File: src/rtl/if_stage_prefetch_if.sv
// if_stage_prefetch_if: imem request/grant + in-order response bus (master = fetch stage, slave = memory)
interface if_stage_prefetch_if #(
  parameter int XLEN = 32
);
  logic            req;
  logic [XLEN-1:0] addr;
  logic            gnt;
  logic            rvalid;
  logic [XLEN-1:0] rdata;
  logic            err;
  modport master (output req, addr, input gnt, rvalid, rdata, err);
  modport slave  (input req, addr, output gnt, rvalid, rdata, err);
endinterface

File: src/rtl/if_stage_prefetch.sv
// if_stage_prefetch: pipelined imem fetch + prefetch queue; ports clk/rst, stall/flush/redirect in, imem bus, registered pc/instr/valid/fault to ID
module if_stage_prefetch #(
  parameter int              XLEN            = 32,
  parameter logic [XLEN-1:0] RESET_VECTOR    = '0,
  parameter int              FIFO_DEPTH      = 4,
  parameter int              MAX_OUTSTANDING = 2
) (
  input  logic                clk,
  input  logic                rst,
  input  logic                stall_i,
  input  logic                flush_i,
  input  logic                redirect_valid_i,
  input  logic [XLEN-1:0]     redirect_target_i,
  if_stage_prefetch_if.master imem,
  output logic [XLEN-1:0]     pc_out_o,
  output logic [XLEN-1:0]     instr_out_o,
  output logic                valid_out_o,
  output logic                fault_out_o
);
  localparam int CW = $clog2(MAX_OUTSTANDING + 1);
  localparam int QW = $clog2(FIFO_DEPTH);
  localparam logic [XLEN-1:0] NOP = XLEN'(32'h0000_0013);
  logic [XLEN-1:0] fetch_pc_q, fetch_pc_d;
  logic [XLEN-1:0] trk_q [MAX_OUTSTANDING];
  logic [XLEN-1:0] trk_d [MAX_OUTSTANDING];
  logic [CW-1:0]   out_q, out_d, drop_q, drop_d, widx;
  logic [XLEN-1:0] qpc_q [FIFO_DEPTH];
  logic [XLEN-1:0] qins_q [FIFO_DEPTH];
  logic [FIFO_DEPTH-1:0] qflt_q;
  logic [QW-1:0]   wp_q, rp_q;
  logic [QW:0]     cnt_q;
  logic            issue, rv_ok, keep, push, pop;
  assign imem.req  = !rst && !redirect_valid_i && 32'(out_q) < MAX_OUTSTANDING
                     && 32'(out_q) + 32'(cnt_q) < FIFO_DEPTH;
  assign imem.addr = fetch_pc_q;
  assign issue = imem.req && imem.gnt;
  assign rv_ok = imem.rvalid && out_q != '0;
  assign keep  = rv_ok && drop_q == '0;
  assign push  = keep && !redirect_valid_i;
  assign pop   = !stall_i && !flush_i && !redirect_valid_i && cnt_q != '0;
  // live tracker entries are outstanding minus pending drops; a same-cycle pop shifts the write slot down
  assign widx  = out_q - drop_q - CW'(keep);
  always_comb begin
    out_d      = out_q + CW'(issue) - CW'(rv_ok);
    drop_d     = redirect_valid_i ? out_q - CW'(rv_ok) : drop_q - CW'(rv_ok && drop_q != '0);
    fetch_pc_d = redirect_valid_i ? redirect_target_i & ~XLEN'(3) : fetch_pc_q + (issue ? XLEN'(4) : '0);
    for (int i = 0; i < MAX_OUTSTANDING; i++) begin
      trk_d[i] = keep ? trk_q[(i + 1) % MAX_OUTSTANDING] : trk_q[i];
      if (issue && CW'(i) == widx) trk_d[i] = fetch_pc_q;
    end
  end
  always_ff @(posedge clk) begin
    trk_q <= trk_d;
    if (rst) begin
      fetch_pc_q <= RESET_VECTOR;
      out_q      <= '0;
      drop_q     <= '0;
      wp_q       <= '0;
      rp_q       <= '0;
      cnt_q      <= '0;
    end else begin
      fetch_pc_q <= fetch_pc_d;
      out_q      <= out_d;
      drop_q     <= drop_d;
      if (redirect_valid_i) begin
        wp_q  <= '0;
        rp_q  <= '0;
        cnt_q <= '0;
      end else begin
        if (push) begin
          qpc_q[wp_q]  <= trk_q[0];
          qins_q[wp_q] <= imem.err ? NOP : imem.rdata;
          qflt_q[wp_q] <= imem.err;
        end
        wp_q  <= wp_q + QW'(push);
        rp_q  <= rp_q + QW'(pop);
        cnt_q <= cnt_q + (QW+1)'(push) - (QW+1)'(pop);
      end
    end
  end
  always_ff @(posedge clk) begin
    if (rst || redirect_valid_i || flush_i) begin
      pc_out_o    <= '0;
      instr_out_o <= NOP;
      valid_out_o <= 1'b0;
      fault_out_o <= 1'b0;
    end else if (!stall_i) begin
      pc_out_o    <= pop ? qpc_q[rp_q] : pc_out_o;
      instr_out_o <= pop ? qins_q[rp_q] : NOP;
      valid_out_o <= pop;
      fault_out_o <= pop && qflt_q[rp_q];
    end
  end
  a_rvalid_credit: assert property (@(posedge clk) disable iff (rst) imem.rvalid |-> out_q != '0);
endmodule

File: src/flat_wrapper.sv
// flat-port wrapper written by rule: the top's interface ports become plain ports
module if_stage_prefetch_flat 
#(
  parameter int              XLEN            = 32,
  parameter logic [XLEN-1:0] RESET_VECTOR    = '0,
  parameter int              FIFO_DEPTH      = 4,
  parameter int              MAX_OUTSTANDING = 2
)
  (clk, rst, stall_i, flush_i, redirect_valid_i, redirect_target_i, pc_out_o, instr_out_o, valid_out_o, fault_out_o, imem_req, imem_addr, imem_gnt, imem_rvalid, imem_rdata, imem_err);
  if_stage_prefetch_if #(.XLEN(XLEN)) imem_i ();
  input  logic clk;
  input  logic rst;
  input  logic stall_i;
  input  logic flush_i;
  input  logic redirect_valid_i;
  input  logic [XLEN-1:0] redirect_target_i;
  output logic [XLEN-1:0] pc_out_o;
  output logic [XLEN-1:0] instr_out_o;
  output logic valid_out_o;
  output logic fault_out_o;
  output wire logic [$bits(imem_i.req)-1:0] imem_req;
  output wire logic [$bits(imem_i.addr)-1:0] imem_addr;
  input wire logic [$bits(imem_i.gnt)-1:0] imem_gnt;
  input wire logic [$bits(imem_i.rvalid)-1:0] imem_rvalid;
  input wire logic [$bits(imem_i.rdata)-1:0] imem_rdata;
  input wire logic [$bits(imem_i.err)-1:0] imem_err;
  assign imem_req = imem_i.req;
  assign imem_addr = imem_i.addr;
  assign imem_i.gnt = imem_gnt;
  assign imem_i.rvalid = imem_rvalid;
  assign imem_i.rdata = imem_rdata;
  assign imem_i.err = imem_err;
  if_stage_prefetch #(.XLEN(XLEN), .RESET_VECTOR(RESET_VECTOR), .FIFO_DEPTH(FIFO_DEPTH), .MAX_OUTSTANDING(MAX_OUTSTANDING)) u_core (.clk(clk), .rst(rst), .stall_i(stall_i), .flush_i(flush_i), .redirect_valid_i(redirect_valid_i), .redirect_target_i(redirect_target_i), .imem(imem_i), .pc_out_o(pc_out_o), .instr_out_o(instr_out_o), .valid_out_o(valid_out_o), .fault_out_o(fault_out_o));
endmodule
File: config.mk
export PLATFORM = ihp-sg13g2
export DESIGN_NAME = if_stage_prefetch_flat
export DESIGN_NICKNAME = d
export VERILOG_FILES = /design/src/rtl/if_stage_prefetch_if.sv /design/src/rtl/if_stage_prefetch.sv /design/src/flat_wrapper.sv
export SDC_FILE = /design/constraint.sdc
export NUM_CORES = 1
export LEC_CHECK = 0
export ABC_AREA = 1
export BUFFER_PORTS_ARGS = -buffer_cell sg13g2_buf_2
export CAP_MARGIN = 40
export CELL_PAD_IN_SITES_DETAIL_PLACEMENT = 1
export CELL_PAD_IN_SITES_GLOBAL_PLACEMENT = 1
export CORE_AREA = 18 18 264 389
export DETAILED_ROUTE_END_ITERATION = 12
export DIE_AREA = 0 0 282 407
export PLACE_DENSITY_LB_ADDON = 0.1
export SETUP_SLACK_MARGIN = 0.5
export SYNTH_ARGS = -nofsm -noshare
export SYNTH_HDL_FRONTEND = slang
export SYNTH_SLANG_ARGS = --single-unit
File: constraint.sdc
create_clock -name clk -period 2.55 [get_ports clk]
set_input_delay 0 -clock clk [delete_from_list [all_inputs] [get_ports clk]]
set_output_delay 0 -clock clk [all_outputs]
set_load 0.02 [all_outputs]
# After elaboration in Yosys (flattened, before gate mapping)
# Memory sizes are Yosys's and may differ from the RTL's. A register that Yosys moved wholly into a read port is not among the register bits.
# Cells that the tools add are included.
# classes
add_sub_neg	12
magnitude_cmp	5
n_eq_ne	1
muxes	19
n_bitwise	3
n_reduce_logical	31
# ops
cell	count
$mux 32	7
$add 32x32->32	1
$lt 32x3->1 const B	1
$logic_and 1x1->1	15
$reduce_bool 2->1	4
$sub 2x1->2	4
$add 2x1->2	3
$lt 2x3->1 const B	2
$mux 1	6
$add 2x3->4	1
$bwmux 4	1
$logic_not 1->1	4
$logic_not 2->1	2
$mux 2	2
$add 3x1->3	1
$mux 3	1
$not 1->1	3
$reduce_and 3->1	1
$reduce_bool 3->1	1
$sub 3x1->3	1
$bmux 1 s2	1
$demux 1 s2	1
$eq 1x2->1 const A	1
$ge 2x1->1 const B	1
other kinds (5)	6
# totals
regBits	145
ramBits	256
input_bits	72
elab_cells	86
n_memories	2
# memory_table
name	depth	word_bits	read_ports	rd_ports_with_merged_regs	write_ports	line	rtl
u_core.qins_q	4	32	1	1	1	if_stage_prefetch.sv:28	logic [XLEN-1:0] qins_q [FIFO_DEPTH];
u_core.qpc_q	4	32	1	1	1	if_stage_prefetch.sv:27	logic [XLEN-1:0] qpc_q [FIFO_DEPTH];

# Longest topological paths before layout
# logic_depth
word_depth	8
mapped_depth	21

# Least setup slack after synthesis
# OpenSTA, ideal clock, no wires.
# synth_timing
kind	reg-to-reg
from	register u_core.out_q[1]
to	register u_core.fetch_pc_q[31], in the netlist u_core.imem.addr[31]
setup_ns	0.118
t_arrival_ns	2.048
required_time_ns	2.432
slack_ns	0.384
path_stages_with_launch	22
path_buffers	5
path_cell_list	dfrbpq_1 > buf_2 > nor2_1 > nand2_2 > nor2_2 > nand4_1 > buf_2 > nor3_2 > nand4_1 > buf_4 > nor3_2 > nand3_1 > buf_4 > nor3_2 > nand3_1 > buf_4 > nor3_2 > nand3_1 > nand2_1 > nand2_2 > nor2b_2 > nor2b_1
# synth_between
elab_chain_len	7
elab_cells_between_ends	9
# synth_rtl
item	line	rtl
start: declaration	if_stage_prefetch.sv:26	logic [CW-1:0] out_q, out_d, drop_q, drop_d, widx;
start signal: assignment	if_stage_prefetch.sv:63	out_q <= out_d;
$add 2x3->4 or $lt 2x2->1 (tied branches)	if_stage_prefetch.sv:34, if_stage_prefetch.sv:33	
$lt 32x3->1 or $logic_and 1x1->1 (tied branches)	if_stage_prefetch.sv:34, if_stage_prefetch.sv:33	
$logic_and 1x1->1 *	if_stage_prefetch.sv:34	&& 32'(out_q) + 32'(cnt_q) < FIFO_DEPTH;
named net imem_req	flat_wrapper.sv:21	output wire logic [$bits(imem_i.req)-1:0] imem_req;
$logic_and 1x1->1 *	if_stage_prefetch.sv:36	assign issue = imem.req && imem.gnt;
$mux 3 *	if_stage_prefetch.sv:46	fetch_pc_d = redirect_valid_i ? redirect_target_i & ~XLEN'(3) : fetch_pc_q + (issue ? XLEN'(4) : '0);
$add 32x32->32 *	if_stage_prefetch.sv:46	
$mux 32 *	if_stage_prefetch.sv:46	
end signal: assignment	if_stage_prefetch.sv:62	fetch_pc_q <= fetch_pc_d;
end: declaration	if_stage_prefetch.sv:23	logic [XLEN-1:0] fetch_pc_q, fetch_pc_d;
# The timed path passes the listed nets; every way through them passes the cells marked *.
# A chain may end at the register's enable or synchronous reset.

# Worst setup path in the final report
# layout_timing
from	register u_core.cnt_q[2]
to	register u_core.fetch_pc_q[31], in the netlist u_core.imem.addr[31]
# layout_between
elab_chain_len	7
# layout_rtl
item	line	rtl
start: declaration	if_stage_prefetch.sv:31	logic [QW:0] cnt_q;
start signal: assignment	if_stage_prefetch.sv:77	cnt_q <= cnt_q + (QW+1)'(push) - (QW+1)'(pop);
$add 2x3->4	if_stage_prefetch.sv:34	
$lt 32x3->1	if_stage_prefetch.sv:34	
$logic_and 1x1->1	if_stage_prefetch.sv:34	
$logic_and 1x1->1	if_stage_prefetch.sv:36	
$mux 3	if_stage_prefetch.sv:46	
$add 32x32->32	if_stage_prefetch.sv:46	
$mux 32	if_stage_prefetch.sv:46	
# No other way between the ends.

==> results.py <==
metrics = {
    "grt": {
        "gr-usage-all-layers_pct": 8.42,
        "grt_pass1_wl_mm": 116,
        "grt_max_degree": 9,
        "antenna_found_initial": 0,
        "grt_remaining_overflow": 0,
        "grt_pass1_vias": 17100,
    },
    "drt": {
        "first_pass_iters": 5,
        "routedWlPerCell_um": 25.7,
        "first_iter_violations": 578,
        "ant_nets": 0,
        "drt_wl_total_mm": 74.3,
        "viasPerCell": 5.41,
        "drcViolationCount": 0,
        "num_vias": 15700,
    },
    "worst_setup_path": {
        "slowest_stage": "nand3_1",
        "cp_max_fo": 5,
        "crit_chain": "nor2_2 -> nand2_2 -> nor2_2 -> nand4_1 -> nor3_2 -> nand4_1 -> nor3_2 -> nand3_1 -> buf_4 -> nor3_2 -> nand3_1 -> nor3_2 -> buf_1 -> nand4_1 -> nor2b_2 -> nor2b_1",
        "max_stage_delay_ps": 190,
        "arrival_ps": 2360,
        "worstSetupPathType": "flop to flop",
        "crit_path_frequent_cell": "nor3_2",
        "worst_setup_path_start_kind": "flop",
        "worst_path_dominant_cell_family": "simple AND/OR/NAND/NOR gates",
        "cp.buffers_inverters": 2,
        "worstSetupEndpointType": "flop",
        "cp.required_ps": 2710,
    },
    "finish": {
        "seq_area_um2": 21100,
        "final_nets": 2967,
        "area_growth_pct": 26.5,
        "antennaDiodeCount": 0,
        "multi_input_area_um2": 12400,
        "fillCellCount": 6037,
        "drive_gt1_share_pct": 10.4,
    },
    "timing": {
        "relSlewSlack_pct": 88.2,
        "skew_ps": 6.46,
        "final-hold-violation-count": 0,
        "fmax_mhz": 454,
        "final.setup.worst_slack_ps": 349,
        "tightestPinTransition_ps": 295,
        "setup_viol": 0,
        "grt_setup_unrepaired": "true",
        "whs_ps": 43.7,
        "finalCritPeriodShare_pct": 86.3,
        "finalMaxSlewViolations": 0,
        "finalSetupTns_ps": 0,
        "drv_fanout": 0,
        "period_needed_ps": 2200,
    },
    "placement": {
        "routabilityCongestion": 0.507,
        "dpl.hpwl_mm": 57.6,
        "port_buffers": 166,
        "dp_slack_ps": 34.0,
    },
    "min_path": {
        "hp-class": "input pin to flop",
    },
    "floorplan": {
        "num_tap_cells": 0,
        "dieWidth_um": 282,
        "io_pins": 171,
        "row_count": 97,
        "die_h_um": 407,
        "fp.dieArea_um2": 115000,
        "initial_core_util_pct": 39.7,
        "placeableCoreArea_um2": 90100,
    },
    "cts": {
        "clk_pin_slew_ps": 30,
        "htreeDepth": 3,
        "insertion_delay_ps": 290,
        "clockRootBuffer": "buf_16",
        "cts_buffers": 63,
        "clock_path_buffers": 3,
        "cts.sinks": 431,
        "cts_tree": "built",
    },
    "yosys": {
        "synthCells": 2078,
        "syn_area_per_cell_um2": 17.2,
        "netlist_area_um2": 35800,
        "yosys_warnings": 1,
        "synth_seq_cells": 431,
        "seq_area_frac_synth_pct": 59.0,
        "yosysUniqueCellTypes": 29,
    },
    "pwr": {
        "powerDensity_nw_per_um2": 373,
        "leakagePower_nw": 2790,
        "ir_worst_vdd_mv": 6.22,
    },
    "job": {
        "cap_violations": 0,
    },
    "status": {
        "status": "complete, no violations",
    },
}
==> worst min-delay path: cells and delay by family <==
family	cells	cell delay, ps
simple gates	2	180
buf+inv	1	60
compound gates	1	40
==> flip-flops by register name (all words and copies together) (netlist names) <==
register,flops
u_core.rp_q,2
u_core.imem.addr,30
u_core.pc_out_o,32
u_core.cnt_q,3
u_core.fault_out_o,1
u_core.wp_q,2
u_core.out_q,2
u_core.instr_out_o,32
u_core.qflt_q,4
u_core.trk_q,64
u_core.qins_q,128
u_core.valid_out_o,1
u_core.drop_q,2
u_core.qpc_q,128
==> timing repair <==
action	in CTS	in global routing
hold buffers	61	0
setup endpoints to repair	107	94
resized for setup	10	16
hold endpoints to repair	123	0
setup buffers	16	10
pin swaps	12	11
gates cloned	0	0
==> report_power, final <==
group / internal (mW) / switching, mW / total (mW)
Sequential: 9.84 / 0.261 / 10.1
Combinational: 0.465 / 0.657 / 1.12
Clock: 3.70 / 1.95 / 5.66
Total: 14.0 / 2.87 / 16.9
==> cell usage in the layout, fill, tap and decap left out, types with 61 or more instances in the layout <==
cell type and instances:
tiehi 431, dfrbpq_1 428, o21ai_1 330, a21oi_1 280
buf_1 226, inv_1 197, buf_2 195, nand2_1 186
mux2_1 96, nor2_1 91, a22oi_1 69, buf_16 65
dlygate4sd3_1 61
==> cell type report <==
cell class	count	share of cell area [%]
clock buffers	65	6.51
clock inverters	1	0.0120
inverters	198	2.39
multi-input cells	1273	27.3
flip-flops and latches	431	46.6
tie cells	433	6.94
repair buffers	495	10.3
==> stage by stage <==
stage | instance area [µm²] | instances | total power, mW | util (%)
floorplan | 38900 | 2509 | 10.8 | -
global placement | 41100 | 2743 | 11.2 | 45.6
detailed placement | 41100 | 2743 | 11.2 | 45.6
CTS | 45200 | 2886 | 17.0 | 50.1
global route | 45300 | 2896 | 17.5 | 50.3
finish | 45300 | 2896 | 16.9 | 50.3
==> metal layers <==
metal	GRT usage (%)	vias to the layer above	part of all wire, %	routed length, µm
Metal4	0	0	0.75	556
Metal1	-	8553	-	-
Metal2	21.3	6982	56	41700
Metal5	0	-	0	0
Metal3	13.2	120	43	32100
==> cell families (layout without fill, tap and decap cells) <==
group           Yosys count  in the layout  synth area share (%)
compound gates          716            716                  18.8
xor+xnor                 18             18                 0.730
buf+inv                 372            759                  6.66
flops                   431            431                  59.0
mux                      96             96                  4.86
other cells               2            433                0.0405
simple gates            443            443                  9.94
==> Yosys cell counts (all sizes together) <==
cell type | instances | area share [%]
dfrbpq | 431 | 59
o21ai | 330 | 8.4
a21oi | 285 | 7.2
inv | 198 | 3.0
nand2 | 190 | 3.9
buf | 174 | 3.6
mux2 | 96 | 4.9
nor2 | 96 | 2.0
a22oi | 69 | 2.1
nand2b | 49 | 1.2
nor3 | 48 | 1.3
nor2b | 34 | 0.87
a21o | 32 | 1.1
xnor2 | 17 | 0.69
nand3 | 16 | 0.41
and2 | 3 | 0.076
nand4 | 3 | 0.091
nor4 | 3 | 0.091
or2 | 1 | 0.025
tiehi | 1 | 0.020
tielo | 1 | 0.020
xor2 | 1 | 0.041
==> worst paths after layout <==
path,start,endpoint,slack (ps),cells past startpoint
hold reg to reg,u_core.qins_q[1][24],u_core.qins_q[1][24],290,2
setup reg to reg,u_core.cnt_q[2],u_core.imem.addr[31],350,16
setup / recovery,u_core.cnt_q[2],u_core.imem.addr[31],350,16
hold / removal,imem_rdata[11],u_core.qins_q[2][11],40,4
Power figures use the tool's default switching activity.
